**src/rtl/led_chain_ctl_if.sv**
```systemverilog
// Pattern-load handshake between the raspi-side bridge and the LED sequencer.
// The bridge holds REQ_LOAD high and sees LOAD_ACK pulse once per request.
interface led_chain_ctl_if;
   logic        REQ_LOAD;
   logic [33:0] LOAD_DATA;
   logic        LOAD_ACK;

   modport master (
      output REQ_LOAD,
      output LOAD_DATA,
      input  LOAD_ACK
   );

   modport slave (
      input  REQ_LOAD,
      input  LOAD_DATA,
      output LOAD_ACK
   );
endinterface

```
**src/rtl/led_chain_ctl.sv**
```systemverilog
// Animation sequencer for the 34-LED GPIO chain plus on-board status LEDs.
// Prescaled steps run walk/bounce/fill/hold; handshake loads pre-empt steps.
module led_chain_ctl #(
   parameter int DIVBITS = 24
) (
   input  logic              FIFTYMHZ,
   input  logic              RESET,
   input  logic [1:0]        MODE,
   input  logic [2:0]        RATE_SEL,
   input  logic              PAUSE,
   led_chain_ctl_if.slave    ld,
   output logic [33:0]       GP0OUT,
   output logic [7:0]        LEDS,
   output logic              STEP
);

   typedef enum logic {HS_IDLE, HS_WAITDROP} hs_t;
   typedef enum logic [1:0] {M_WALK, M_BOUNCE, M_FILL, M_HOLD} mode_t;

   hs_t                hs_q, hs_d;
   mode_t              mode_q, mode_d;
   logic [DIVBITS-1:0] presc_q, presc_d;
   logic [DIVBITS-1:0] reload;
   logic [33:0]        gp_q, gp_d;
   logic [5:0]         pos_q, pos_d;
   logic               dir_q, dir_d;
   logic               wrap_q, wrap_d;
   logic               step_q, step_d;
   logic               ack_q, ack_d;
   logic               tick;
   logic               accept;

   // Ring position to chain bit: up the even side, down, then the odd side.
   function automatic logic [33:0] onehot(input logic [5:0] k);
      logic [5:0] b;
      if (k < 6'd8)
         b = (k << 2) + 6'd2;
      else if (k < 6'd17)
         b = 6'd32 - ((k - 6'd8) << 2);
      else if (k < 6'd25)
         b = ((k - 6'd17) << 2) + 6'd3;
      else
         b = 6'd33 - ((k - 6'd25) << 2);
      return 34'd1 << b;
   endfunction

   always_comb begin
      reload = '0;
      if ({29'd0, RATE_SEL} < 32'(DIVBITS))
         reload = {DIVBITS{1'b1}} >> RATE_SEL;
   end

   assign tick = (presc_q == '0) && !PAUSE;

   always_comb begin
      presc_d = presc_q;
      if (tick)
         presc_d = reload;
      else if (!PAUSE)
         presc_d = presc_q - DIVBITS'(1);
   end

   always_comb begin
      hs_d   = hs_q;
      mode_d = mode_q;
      gp_d   = gp_q;
      pos_d  = pos_q;
      dir_d  = dir_q;
      wrap_d = wrap_q;
      step_d = 1'b0;
      accept = (hs_q == HS_IDLE) && ld.REQ_LOAD;
      ack_d  = accept;

      unique case (hs_q)
         HS_IDLE:     if (ld.REQ_LOAD) hs_d = HS_WAITDROP;
         HS_WAITDROP: if (!ld.REQ_LOAD) hs_d = HS_IDLE;
      endcase

      // A load on a tick cycle swallows that tick entirely.
      if (accept) begin
         gp_d = ld.LOAD_DATA;
      end else if (tick) begin
         step_d = 1'b1;
         if (mode_t'(MODE) != mode_q) begin
            mode_d = mode_t'(MODE);
            gp_d   = '0;
            pos_d  = '0;
            dir_d  = 1'b0;
         end else begin
            unique case (mode_q)
               M_WALK: begin
                  gp_d = onehot(pos_q);
                  if (pos_q == 6'd33) begin
                     pos_d  = '0;
                     wrap_d = !wrap_q;
                  end else begin
                     pos_d = pos_q + 6'd1;
                  end
               end
               M_BOUNCE: begin
                  gp_d = onehot(pos_q);
                  if (!dir_q) begin
                     if (pos_q == 6'd33) begin
                        dir_d = 1'b1;
                        pos_d = 6'd32;
                     end else begin
                        pos_d = pos_q + 6'd1;
                     end
                  end else if (pos_q == 6'd0) begin
                     dir_d  = 1'b0;
                     pos_d  = 6'd1;
                     wrap_d = !wrap_q;
                  end else begin
                     pos_d = pos_q - 6'd1;
                  end
               end
               M_FILL: begin
                  if (pos_q < 6'd34) begin
                     gp_d  = gp_q | onehot(pos_q);
                     pos_d = pos_q + 6'd1;
                  end else begin
                     gp_d   = '0;
                     pos_d  = '0;
                     wrap_d = !wrap_q;
                  end
               end
               M_HOLD: begin
               end
            endcase
         end
      end
   end

   always_ff @(posedge FIFTYMHZ or posedge RESET) begin
      if (RESET) begin
         hs_q    <= HS_IDLE;
         mode_q  <= M_WALK;
         presc_q <= '0;
         gp_q    <= '0;
         pos_q   <= '0;
         dir_q   <= 1'b0;
         wrap_q  <= 1'b0;
         step_q  <= 1'b0;
         ack_q   <= 1'b0;
      end else begin
         hs_q    <= hs_d;
         mode_q  <= mode_d;
         presc_q <= presc_d;
         gp_q    <= gp_d;
         pos_q   <= pos_d;
         dir_q   <= dir_d;
         wrap_q  <= wrap_d;
         step_q  <= step_d;
         ack_q   <= ack_d;
      end
   end

   assign GP0OUT      = gp_q;
   assign LEDS        = {wrap_q, dir_q, pos_q};
   assign STEP        = step_q;
   assign ld.LOAD_ACK = ack_q;

endmodule

```
**src/flat_wrapper.sv**
```systemverilog
// flat-port wrapper written by rule: the top's interface ports become plain ports
module led_chain_ctl_flat 
#(
   parameter int DIVBITS = 24
)
  (FIFTYMHZ, RESET, MODE, RATE_SEL, PAUSE, GP0OUT, LEDS, STEP, ld_REQ_LOAD, ld_LOAD_DATA, ld_LOAD_ACK);
  led_chain_ctl_if ld_i ();
  input  logic FIFTYMHZ;
  input  logic RESET;
  input  logic [1:0] MODE;
  input  logic [2:0] RATE_SEL;
  input  logic PAUSE;
  output logic [33:0] GP0OUT;
  output logic [7:0] LEDS;
  output logic STEP;
  input wire logic [$bits(ld_i.REQ_LOAD)-1:0] ld_REQ_LOAD;
  input wire logic [$bits(ld_i.LOAD_DATA)-1:0] ld_LOAD_DATA;
  output wire logic [$bits(ld_i.LOAD_ACK)-1:0] ld_LOAD_ACK;
  assign ld_i.REQ_LOAD = ld_REQ_LOAD;
  assign ld_i.LOAD_DATA = ld_LOAD_DATA;
  assign ld_LOAD_ACK = ld_i.LOAD_ACK;
  led_chain_ctl #(.DIVBITS(DIVBITS)) u_core (.FIFTYMHZ(FIFTYMHZ), .RESET(RESET), .MODE(MODE), .RATE_SEL(RATE_SEL), .PAUSE(PAUSE), .ld(ld_i), .GP0OUT(GP0OUT), .LEDS(LEDS), .STEP(STEP));
endmodule
```
**config.mk**
```make
export PLATFORM = ihp-sg13g2
export DESIGN_NAME = led_chain_ctl_flat
export DESIGN_NICKNAME = d
export VERILOG_FILES = /design/src/rtl/led_chain_ctl_if.sv /design/src/rtl/led_chain_ctl.sv /design/src/flat_wrapper.sv
export SDC_FILE = /design/constraint.sdc
export NUM_CORES = 1
export LEC_CHECK = 0
export BUFFER_PORTS_ARGS = -buffer_cell sg13g2_buf_1
export CORE_MARGIN = 25
export CORE_UTILIZATION = 56
export CTS_BUF_LIST = sg13g2_buf_16
export DETAILED_ROUTE_END_ITERATION = 10
export GPL_TIMING_DRIVEN = 0
export PLACE_DENSITY = 0.79
export SYNTH_ARGS = -nofsm -noshare
export SYNTH_HDL_FRONTEND = slang
export SYNTH_SLANG_ARGS = --single-unit
export TNS_END_PERCENT = 5
```
**constraint.sdc**
```tcl
create_clock -name FIFTYMHZ -period 2.6 [get_ports FIFTYMHZ]
set_clock_uncertainty 0.05 [all_clocks]
set_input_delay 0.52 -clock FIFTYMHZ [delete_from_list [all_inputs] [get_ports FIFTYMHZ]]
set_output_delay 0.52 -clock FIFTYMHZ [all_outputs]
set_load 0.1 [all_outputs]
```
* Word level (Yosys, flattened, before mapping)
Index checks and enable logic that the tools add are counted.
** Storage, ports and cells
- Bits in registers :: 71
- Output and inout bits :: 44
- Logic and storage cells :: 100
** Cells by class
- Add/sub/neg operators :: 10
- Order comparisons :: 4
- Equality and inequality tests :: 9
- Shift-type cells :: 4
- Muxes and demuxes :: 43
- Bitwise logic cells :: 4
- Reduce and logical (&&, ||, !) cells :: 17
** Operator list (count)
- $mux 34 :: 4
- $mux 6 :: 22
- $pmux 34 s3 :: 1
- $shl 1x6->34 const A :: 3
- $mux 24 :: 2
- $or 34x34->34 :: 1
- $logic_not 24->1 :: 1
- $shr 24x3->24 const A :: 1
- $sub 24x1->24 const B :: 1
- $pmux 6 s3 :: 1
- $add 6x2->6 const B :: 2
- $lt 6x5->1 const B :: 2
- $mux 1 :: 12
- $sub 6x6->6 const A :: 2
- $reduce_and 3->1 :: 3
- $ne 2x1->1 const B :: 4
- $reduce_and 8->1 :: 1
- $sub 4x4->4 const B :: 2
- $add 6x1->6 const B :: 1
- $eq 6x6->1 const B :: 1
- $logic_not 6->1 :: 1
- $lt 6x4->1 const B :: 1
- $lt 6x6->1 const B :: 1
- $sub 6x1->6 const B :: 1
- 15 further kinds :: 20

* Longest topological paths before layout
Gate-level depths: netlist of run 1.
- Depth after elaboration :: 17
- Mapped depth :: 11
- Gate-level depth less buffers :: 6

* Worst setup path before layout of run 1
No wires, ideal clock.
- Path kind :: input to register
- Start point :: input PAUSE
- End point :: register u_core.gp_q[10], in the netlist u_core.GP0OUT[10]
- Arrival :: 1.754 ns
- Slack :: 0.679 ns
- Cell stages on the path :: 11
- Path through :: or4_1 -> buf_4 -> or4_1 -> buf_4 -> nor3_2 -> buf_8 -> nand3b_1 -> buf_4 -> buf_16 -> nor4_2 -> a21o_1
** On the way
- Longest elaborated chain between the ends :: 4
** RTL lines
- from (decl) :: RTL line flat_wrapper.sv:12 : input logic PAUSE;
- $logic_not 1->1 :: RTL line led_chain_ctl.sv:53 : assign tick = (presc_q == '0) && !PAUSE;
- $logic_and 1x1->1 :: RTL line led_chain_ctl.sv:53
- $reduce_bool 2->1 (no line)
- $reduce_and 2->1 (no line)
- to (signal assigned) :: RTL line led_chain_ctl.sv:149 : gp_q <= gp_d;
- to (decl) :: RTL line led_chain_ctl.sv:24 : logic [33:0] gp_q, gp_d;
Every way passes these cells.
A chain may end at the register's enable or synchronous reset.

* Worst setup path in the final report of run 1
- Start point :: input PAUSE
- End point :: register u_core.gp_q[11], in the netlist u_core.GP0OUT[11]
The elaborated chain is that of the path after synthesis.

==> metrics, run 1 <==
nets=620; placement-stage worst setup slack=-141.9 ps; Pwr Density=394.4 nW/um^2; routed wl Metal4=~1100 um; Req. time, crit path=between 2000 and 3000 ps; vias in the first global route=between 3000 and 4000; Crit path arrival time=roughly 2500 ps; Min Hold Slack=about 220 ps; failing checks=max-fanout violations; switching portion of total power=~23%; non-filler cells, final=584; Worst setup EP type=flop; GPL Wtd Cong=between 0.4 and 0.5; Metal2 WL=8597 um; setup bufs post-CTS=0; Area growth syn-to-layout=22.97%; latest clock arrival within the worst-skew pair=around 210 ps; Slew Limit Fails=0; synthesis-stage register bit count=71; final setup margin=about 110 ps; Mapped Area=7368 um^2; worst reg2reg startpoint=u_core.presc_q[0]; share of cells above drive strength 1=about 7.7%; RSZ-0062 raised after global routing=no; commonest non-fill, non-tap cell in the layout=buf_1; grt ovf=0; initial DRC count=311; Die ar.=about 27000 um^2; P_sw=~820 uW; Critical Path Start Type=input port; IR drop worst, VDD=between 0.006 and 0.007 V; Buffers on Ports=between 80 and 90; max_cap viols=0; core area=12520 um^2; hold_sp=u_core.presc_q[10]; Antenna diodes=0; Hold Crit Class=flop to flop; most frequent cells in the layout=buf_1 (149), dfrbpq_1 (71), o21ai_1 (48), nand2_1 (37); DR DRC count=0; part of the power in registers=roughly half; Comb pwr share=between 10% and 20%; Num CTS Buffers=17; Final Hold Viols=0; DP HPWL=around 13000 um; Max FO, Critical Path=8; Fin Setup TNS=0 ps; worst r2r path cells=14; Die W=between 150 and 200 um; Final min period=roughly 2500 ps; Cell Chain, Critical Path=buf_1 -> or4_1 -> buf_4 -> or4_1 -> buf_4 -> nor3_2 -> buf_8 -> buf_1 -> nand3b_1 -> buf_4 -> buf_16 -> buf_2 -> buf_8 -> buf_1 -> o21ai_1; # hold bufs at CTS=0; CP top delay family=buffers and inverters; status=finished with violations; unique cell type count in the Yosys netlist=33; CTS sink cnt=slightly above 70; clk slew on worst S/H paths=20 ps; Metal3 wire len=roughly 7600 um; Syn Nets=481; Via density=roughly 6.7; fin crit share=between 90 and 100%; Leak=~0.28 uW; Clock power frac=37.4%; All-Layer GR Usage=~8.8%; Initial Util=roughly three fifths; WP buf/inv=10; Max stage delay cell, worst path=or4_1; WL final=approximately 17000 um; worst hold stages=1; slew of the pin with the lowest slew margin=around 450 ps; CP peak stage delay=between 200 and 250 ps; setup violators final=0; placed cells=about 560; Seq/Total Area, Yosys=approximately 47%; reg-to-reg slack, setup=between 300 and 400 ps; # IOs=87; fmax=between 0.4 and 0.5 GHz; Synthesis Warnings=1; Site Rows=29; WS Path Type=input port to flop; TritonCTS clock tree=built; post-layout util=slightly above 70%; initial antenna violation count=0; Rel. slew slack=82.00%; ANT nets after route=0; largest net degree at the start of global routing=17; clk buf depth=2; worst reg2reg path endpoint=u_core.GP0OUT[11]; first-pass GRT wire length=around 26000 um; Die H=164.7 um; via count=3890; Root Driver=buf_16; routed len/inst=~30 um; pins over their fanout limit=1; hold path endpoint=u_core.presc_q[10]; Syn Inst Count=between 400 and 500; Avg Cell Area, Syn=16.82 um^2; drt first pass iters=5; internal cell power=approximately 2800 uW; well tap count=0; PostCTS Resize Cnt=0; htree depth=4
-- metal layers --
metal,global-route usage [%],vias to the layer above,share of wire [%]
Metal1,-,1882,-
Metal5,0,-,0.36
Metal2,22.25,1813,50
Metal4,0.5575,7,6.3
Metal3,13.38,188,44
-- synthesized netlist by cell type --
| cell type | n | share of area [%] |
|---|---|---|
| dfrbpq_1 | 71 | 47 |
| o21ai_1 | 48 | 5.9 |
| nand2_1 | 37 | 3.6 |
| buf_1 | 30 | 3.0 |
| a22oi_1 | 23 | 3.4 |
| mux2_1 | 23 | 5.7 |
| nor3_1 | 22 | 2.7 |
| nand2b_1 | 19 | 2.3 |
| a21o_1 | 18 | 3.1 |
| nand3_1 | 17 | 2.1 |
| nor2b_1 | 13 | 1.6 |
| nor2_1 | 12 | 1.2 |
| inv_1 | 11 | 0.81 |
| a21oi_1 | 10 | 1.2 |
| nor4_2 | 10 | 3.0 |
| xnor2_1 | 9 | 1.8 |
| and2_1 | 8 | 0.99 |
| xor2_1 | 8 | 1.6 |
| buf_2 | 6 | 0.74 |
| nor4_1 | 6 | 0.89 |
| or3_1 | 6 | 1.0 |
| nand3b_1 | 5 | 0.86 |
| or2_1 | 5 | 0.62 |
| nand4_1 | 4 | 0.59 |
| or4_1 | 4 | 0.79 |
| buf_4 | 3 | 0.59 |
| buf_8 | 3 | 0.96 |
| nor3_2 | 2 | 0.44 |
| a21oi_2 | 1 | 0.20 |
| a221oi_1 | 1 | 0.20 |
| and4_1 | 1 | 0.20 |
| buf_16 | 1 | 0.62 |
| nand2_2 | 1 | 0.15 |
-- worst max-delay path by stage --
stage,end,cells after the start,from
floorplan,u_core.GP0OUT[0],1,RESET
global placement,u_core.ld.LOAD_ACK,2,RESET
detailed placement,u_core.GP0OUT[11],15,PAUSE
CTS,u_core.GP0OUT[11],15,PAUSE
global route,u_core.GP0OUT[11],15,PAUSE
finish,u_core.GP0OUT[11],15,PAUSE
-- power by group through the flow --
stage          registers, uW  logic, uW  clock network [uW]
6_report                1740        497                1340
5_1_grt                 1750        528                1390
4_1_cts                 1740        501                1350
3_5_place_dp            1750        496                   0
3_3_place_gp            1740        483                   0
2_1_floorplan           1990        147                   0
-- worst register-to-register path, stage by stage (launching register included) --
cell	delay, ps
dfrbpq_1	200
or4_1	200
buf_4	90
or4_1	200
buf_4	100
nor3_2	120
buf_8	110
buf_1	180
nand3b_1	130
buf_4	110
buf_16	80
buf_2	140
buf_8	110
buf_1	170
o21ai_1	130
-- final cells by class --
type / count / area (um^2)
multi-input combinational: 313 / 3398
clock inverter: 9 / 48.99
sequential: 71 / 3478
inverter: 11 / 59.88
buffer: 43 / 431.8
fill: 548 / 3462
timing repair buffer: 120 / 872.7
clock buffer: 17 / 771.1
-- sequential cells by signal, indices dropped and copies added (netlist names) --
name / flops
u_core.dir_q: 1
u_core.pos_q: 6
u_core.GP0OUT: 34
u_core.mode_q: 2
u_core.STEP: 1
u_core.hs_q: 1
u_core.presc_q: 24
u_core.wrap_q: 1
u_core.ld.LOAD_ACK: 1
-- kinds of logic after synthesis --
family                 Yosys count  share of synthesized area, %
AO/OA/AOI/OAI                  101                         14.03
XOR/XNOR                        17                         3.349
buffers and inverters           54                         6.674
flip-flops                      71                         47.21
multiplexers                    23                         5.664
AND/OR/NAND/NOR                172                         23.08
-- metrics by stage --
step	power (uW)	instance area, um^2
floorplan	2133	7368
global placement	2227	7992
detailed placement	2243	8239
CTS	3587	9059
global route	3676	9061
finish	3574	9061
No activity file was read; power rests on OpenSTA's default activity.
==> inputs of run 2 (changes only) <==
--- a/config.mk
+++ b/config.mk
@@ -7,11 +7,11 @@
 export LEC_CHECK = 0
 export BUFFER_PORTS_ARGS = -buffer_cell sg13g2_buf_1
 export CORE_MARGIN = 25
-export CORE_UTILIZATION = 56
-export CTS_BUF_LIST = sg13g2_buf_16
+export CORE_UTILIZATION = 57
+export CTS_BUF_LIST = sg13g2_buf_4
 export DETAILED_ROUTE_END_ITERATION = 10
 export GPL_TIMING_DRIVEN = 0
-export PLACE_DENSITY = 0.79
+export PLACE_DENSITY = 0.8
 export SYNTH_ARGS = -nofsm -noshare
 export SYNTH_HDL_FRONTEND = slang
 export SYNTH_SLANG_ARGS = --single-unit
==> metrics, run 2 (synthesis results as in run 1) <==
status=finished with violations; failing checks=max-fanout violations; Crit path arrival time=2520 ps (about the same); Area growth syn-to-layout=15.96%; first-pass GRT wire length=26120 um (-0.79%); DR DRC count=0 (unchanged); placed cells=559 (+0.18%); Pwr Density=321.8 nW/um^2 (-18%); most frequent cells in the layout=buf_1 (150), dfrbpq_1 (71), o21ai_1 (48), nand2_1 (37); max_cap viols=0 (unchanged); drt first pass iters=4 (-1); Antenna diodes=0 (unchanged); All-Layer GR Usage=8.756% (-0.023 points); Final min period=2412 ps (-80.58 ps); Num CTS Buffers=17 (unchanged); fin crit share=92.76% (-3.1 points); WL final=17010 um (-1.9%); share of cells above drive strength 1=7.692% (-0.013 points); placed cell area=8246 um^2 (about the same); well tap count=0 (unchanged); Critical Path Start Type=input port; Slew Limit Fails=0 (unchanged); Rel. slew slack=81.86% (-0.15 points); routed len/inst=29.08 um (-2.0%); Via density=6.557 (-1.6%); vias in the first global route=3838 (-0.65%); Site Rows=29 (unchanged); Die ar.=26800 um^2 (-1.2%); clk buf depth=2 (unchanged); initial DRC count=269 (-14%); core area=12370 um^2 (-1.3%); DP HPWL=13510 um (+3.3%); Max FO, Critical Path=8 (unchanged); Die H=163.7 um (-0.61%); design area=8544 um^2 (-5.7%); reg-to-reg slack, setup=340 ps (about the same); TritonCTS clock tree=built; post-layout util=69.10% (-3.3 points); Root Driver=buf_4; RSZ-0062 raised after global routing=no; Final Hold Viols=0 (unchanged); Largest register FFs=34 (unchanged); htree depth=4 (unchanged); latest clock arrival within the worst-skew pair=290 ps (+80 ps); WS Path Type=input port to flop; slew of the pin with the lowest slew margin=454.9 ps (+3.639 ps); Fin Setup TNS=0 ps (unchanged); Initial Util=59.59% (+0.75 points); GPL Wtd Cong=0.5467 (+9.6%); CTS sink cnt=71 (unchanged); Hold Crit Class=flop to flop; worst r2r path cells=14 (unchanged); Req. time, crit path=2710 ps (+90 ps); IR drop worst, VDD=0.004813 V (-29%); initial antenna violation count=0 (unchanged); pins over their fanout limit=1 (unchanged); fmax=0.4146 GHz (+3.3%); ANT nets after route=0 (unchanged); # IOs=87 (unchanged); Die W=163.7 um (-0.61%); grt ovf=0 (unchanged); largest net degree at the start of global routing=17 (unchanged); commonest non-fill, non-tap cell in the layout=buf_1; worst hold stages=1 (unchanged); nets=621 (+0.16%); clk slew on worst S/H paths=50 ps (+30 ps); setup violators final=0 (unchanged); via count=3836 (-1.4%); Worst setup EP type=flop; Leak=0.2861 uW (+0.59%); non-filler cells, final=585 (+0.17%); Buffers on Ports=86 (unchanged)
==> run 2: routing by layer <==
metal   routed length, um  global-route usage, %
Metal5                 27                      0
Metal3               7354                  13.47
Metal2               8749                  21.82
Metal4                881                 0.7696
==> run 2: stage by stage <==
stage | setup WS, ps | total power, uW | hold WS (ps)
floorplan | 584.4 | 2133 | 203.9
global placement | 113.4 | 2227 | 215.4
detailed placement | -182.6 | 2251 | 218.5
CTS | 107.0 | 2760 | 234.6
global route | 60.41 | 2842 | 249.4
finish | 188.2 | 2749 | 235.4
==> run 2: timing repair <==
| action | in CTS | in global routing |
|---|---|---|
| hold buffers | 0 | 0 |
| gates resized for setup | 0 | 1 |
| endpoints found under the setup margin | 0 | 3 |
| setup buffers | 0 | 0 |
==> run 2: path summary, 6_finish.rpt <==
kind                                    from           endpoint
setup / recovery                       PAUSE  u_core.GP0OUT[14]
hold / removal             u_core.presc_q[6]  u_core.presc_q[6]
setup reg to reg           u_core.presc_q[1]  u_core.GP0OUT[14]
hold reg to reg            u_core.presc_q[6]  u_core.presc_q[6]
max in group asynchronous              RESET    u_core.pos_q[0]
min in group asynchronous              RESET      u_core.wrap_q
==> run 2: report_power, final <==
| part | switching, uW | total (uW) | internal (uW) |
|---|---|---|---|
| Sequential | 71.3 | 1730 | 1660 |
| Clock | 268 | 516 | 248 |
| Combinational | 366 | 499 | 133 |
| Total | 705 | 2750 | 2040 |
==> run 2: final cells by class <==
cell class | instances | area, um^2
repair buffers | 121 | 880.0
clock inverters | 9 | 48.99
fillers | 591 | 3821
clock buffers | 17 | 246.8
multi-input cells | 313 | 3398
inverters | 11 | 59.88
flip-flops and latches | 71 | 3478
plain buffers | 43 | 431.8
==> run 2: worst max-delay path, stage by stage <==
cell and delay [ps]:
buf_1 100, or4_1 220, buf_4 90, or4_1 210
buf_4 110, nor3_2 110, buf_8 110, buf_1 170
nand3b_1 140, buf_4 110, buf_16 80, buf_2 140
buf_8 110, buf_1 160, o21ai_1 140
==> inputs of run 3 (changes only) <==
--- a/config.mk
+++ b/config.mk
@@ -5,13 +5,14 @@
 export SDC_FILE = /design/constraint.sdc
 export NUM_CORES = 1
 export LEC_CHECK = 0
+export ABC_AREA = 1
 export BUFFER_PORTS_ARGS = -buffer_cell sg13g2_buf_1
 export CORE_MARGIN = 25
-export CORE_UTILIZATION = 57
+export CORE_UTILIZATION = 60
 export CTS_BUF_LIST = sg13g2_buf_4
 export DETAILED_ROUTE_END_ITERATION = 10
 export GPL_TIMING_DRIVEN = 0
-export PLACE_DENSITY = 0.8
+export PLACE_DENSITY = 0.83
 export SYNTH_ARGS = -nofsm -noshare
 export SYNTH_HDL_FRONTEND = slang
 export SYNTH_SLANG_ARGS = --single-unit
==> constraint.sdc (replaced) <==
create_clock -name FIFTYMHZ -period 2.8 [get_ports FIFTYMHZ]
set_clock_uncertainty 0.05 [all_clocks]
set_input_delay 0.56 -clock FIFTYMHZ [delete_from_list [all_inputs] [get_ports FIFTYMHZ]]
set_output_delay 0.56 -clock FIFTYMHZ [all_outputs]
set_load 0.1 [all_outputs]
==> metrics, run 3 <==
status=finished with violations; failing checks=max-fanout violations; largest net degree at the start of global routing=17 (unchanged); most instantiated cells after synthesis=nand2_1 (171), dfrbpq_1 (71), nand3_1 (51); hold path endpoint=u_core.wrap_q; Initial Util=62.84% (+3.3 points); Most used DFF post-synth=dfrbpq_1; xor/xnor share of the synthesized area=3.705% (+0.36 points); PostCTS Resize Cnt=0 (unchanged); clk slew on worst S/H paths=40 ps (about the same); worst reg2reg startpoint=u_core.presc_q[6]; # hold bufs at CTS=0 (unchanged); Fin Setup TNS=0 ps (unchanged); Metal3 wire len=7799 um (+6.1%); routed wl Metal4=1121 um (+27%); worst hold stages=1 (unchanged); well tap count=0 (unchanged); Via density=6.010 (-8.3%); unique cell type count in the Yosys netlist=31 (-6.1%); Rel. slew slack=81.89% (about the same); All-Layer GR Usage=9.622% (+0.87 points); Slew Limit Fails=0 (unchanged); Max FO, Critical Path=8 (unchanged); WL final=18390 um (+8.1%); WS Path Type=flop to flop; Min Hold Slack=235.9 ps (+0.4810 ps); placement-stage worst setup slack=636.3 ps (+818.9 ps); largest family of logic cells by synthesized area=simple AND/OR/NAND/NOR gates; DP HPWL=14950 um (+11%); Synthesis Warnings=1 (unchanged); initial DRC count=351 (+30%); multiplexer share of the synthesized area=0% (-5.7 points); vias in the first global route=4302 (+12%); hold_sp=u_core.wrap_q; Req. time, crit path=2920 ps (+210 ps); Leak=0.2634 uW (-7.9%); Final min period=~2100 ps; commonest non-fill, non-tap cell in the layout=nand2_1; Critical Path Start Type=flop; share of cells above drive strength 1=10.36% (+2.7 points); IR drop worst, VDD=0.01024 V (+110%); Metal2 WL=9450 um (+8.0%); Die ar.=26990 um^2 (+0.72%); drt first pass iters=5 (+1); Worst setup EP type=flop; Hold Crit Class=flop to flop; post-synthesis simple-gate area fraction=34.90% (+12 points); setup violators final=0 (unchanged); slew of the pin with the lowest slew margin=454.1 ps (-0.7832 ps); Site Rows=29 (unchanged); initial antenna violation count=0 (unchanged); # IOs=87 (unchanged); post-synth top area cell=dfrbpq_1; synthesis-stage register bit count=71 (unchanged); Root Driver=buf_4; fin crit share=74.34%; clk buf depth=2 (unchanged); htree depth=4 (unchanged); Syn Inst Count=571 (+30%); Buffers on Ports=86 (unchanged); worst reg2reg path endpoint=u_core.GP0OUT[17]; Die H=164.3 um (+0.36%); routed len/inst=25.76 um (-11%); Num CTS Buffers=17 (unchanged); GPL Wtd Cong=0.5409 (-1.1%); via count=4291 (+12%); nets=750 (+21%); Mapped Area=7836 um^2 (+6.4%); pins over their fanout limit=1 (unchanged); Avg Cell Area, Syn=13.72 um^2 (-18%); Crit path arrival time=2200 ps (-320 ps); setup bufs post-CTS=0 (unchanged); core area=12470 um^2 (+0.85%); Pwr Density=282.0 nW/um^2 (-12%); most frequent cells in the layout=nand2_1 (171), buf_1 (130), dfrbpq_1 (71), inv_1 (58), nand3_1 (51); Seq/Total Area, Yosys=44.39% (-2.8 points); fmax=about 0.48 GHz; Die W=164.3 um (+0.36%); grt ovf=0 (unchanged); TritonCTS clock tree=built; max_cap viols=0 (unchanged); post-synthesis compound-gate area fraction=9.046% (-5.0 points); Syn Nets=614 (+28%); latest clock arrival within the worst-skew pair=290 ps (about the same); RSZ-0062 raised after global routing=no; Area growth syn-to-layout=14.61%; Largest register FFs=34 (unchanged); CTS sink cnt=71 (unchanged); final setup margin=718.4 ps (+530.2 ps); Final Hold Viols=0 (unchanged); DR DRC count=0 (unchanged); first-pass GRT wire length=28800 um (+10%); reg-to-reg slack, setup=720 ps (+380 ps); Fillers=610 (+3.2%); largest cells by area after synthesis=dfrbpq_1 (44%), nand2_1 (16%), nand3_1 (5.9%); ANT nets after route=0 (unchanged); worst r2r path cells=12 (-2); share of the synthesized area in the top cell type=44.39% (-2.8 points); Antenna diodes=0 (unchanged); count leader, synth=nand2_1
[run 3: layer usage]
layer	vias up	GRT usage [%]	share of wire [%]
Metal4	2	0.3736	6.1
Metal5	-	0	0.11
Metal2	1948	25.23	51
Metal3	174	14.15	42
Metal1	2167	-	-
[run 3: cells by family (layout without fill, tap and decap cells)]
kind of cell	after synthesis	in the layout
DFF	71	71
and+or+nand+nor	325	325
AOI/OAI and AO/OA	74	74
buffers and inverters	81	224
xor gates and xnor gates	20	20
[run 3: worst max-delay path by stage]
stage | slack (ps) | depth (start not counted) | endpoint | from
CTS | 750 | 12 | u_core.GP0OUT[17] | u_core.presc_q[6]
global route | 560 | 17 | u_core.GP0OUT[1] | u_core.pos_q[1]
global placement | 230 | 2 | u_core.GP0OUT[16] | RESET
finish | 720 | 12 | u_core.GP0OUT[17] | u_core.presc_q[6]
detailed placement | 640 | 11 | u_core.GP0OUT[17] | PAUSE
floorplan | 740 | 1 | u_core.GP0OUT[0] | RESET
[run 3: metrics by stage]
stage | util (%) | cell area [um^2] | instances | power [uW]
floorplan | - | 7836 | 571 | 1953
global placement | 67.85 | 8461 | 657 | 2039
detailed placement | 69.65 | 8686 | 688 | 2068
CTS | 72.02 | 8981 | 714 | 2541
global route | 72.02 | 8981 | 714 | 2623
finish | 72.02 | 8981 | 714 | 2532
[run 3: layout make-up]
cell class | instances | area, um^2 | share of cell area [%]
plain buffers | 27 | 317.5 | 3.535
clock buffers | 17 | 246.8 | 2.747
clock inverters | 9 | 48.99 | 0.5455
inverters | 54 | 306.6 | 3.414
multi-input cells | 419 | 3734 | 41.58
flip-flops and latches | 71 | 3478 | 38.73
repair buffers | 117 | 849.1 | 9.455
[run 3: where the power goes]
part           switching [uW]  internal (uW)
registers                72.4           1530
clock network             249            231
logic                     344            106
[run 3: worst max-delay path, cell delays in order, from the launching register on]
cell and delay [ps]:
dfrbpq_1 210, nor2_1 80, nand3_1 120, nor3_2 180, nand2_2 100, nor4_2 240
nand4_1 160, buf_4 130, nor2_2 180, buf_8 140, buf_1 230, nand2_2 90
nand3_1 50
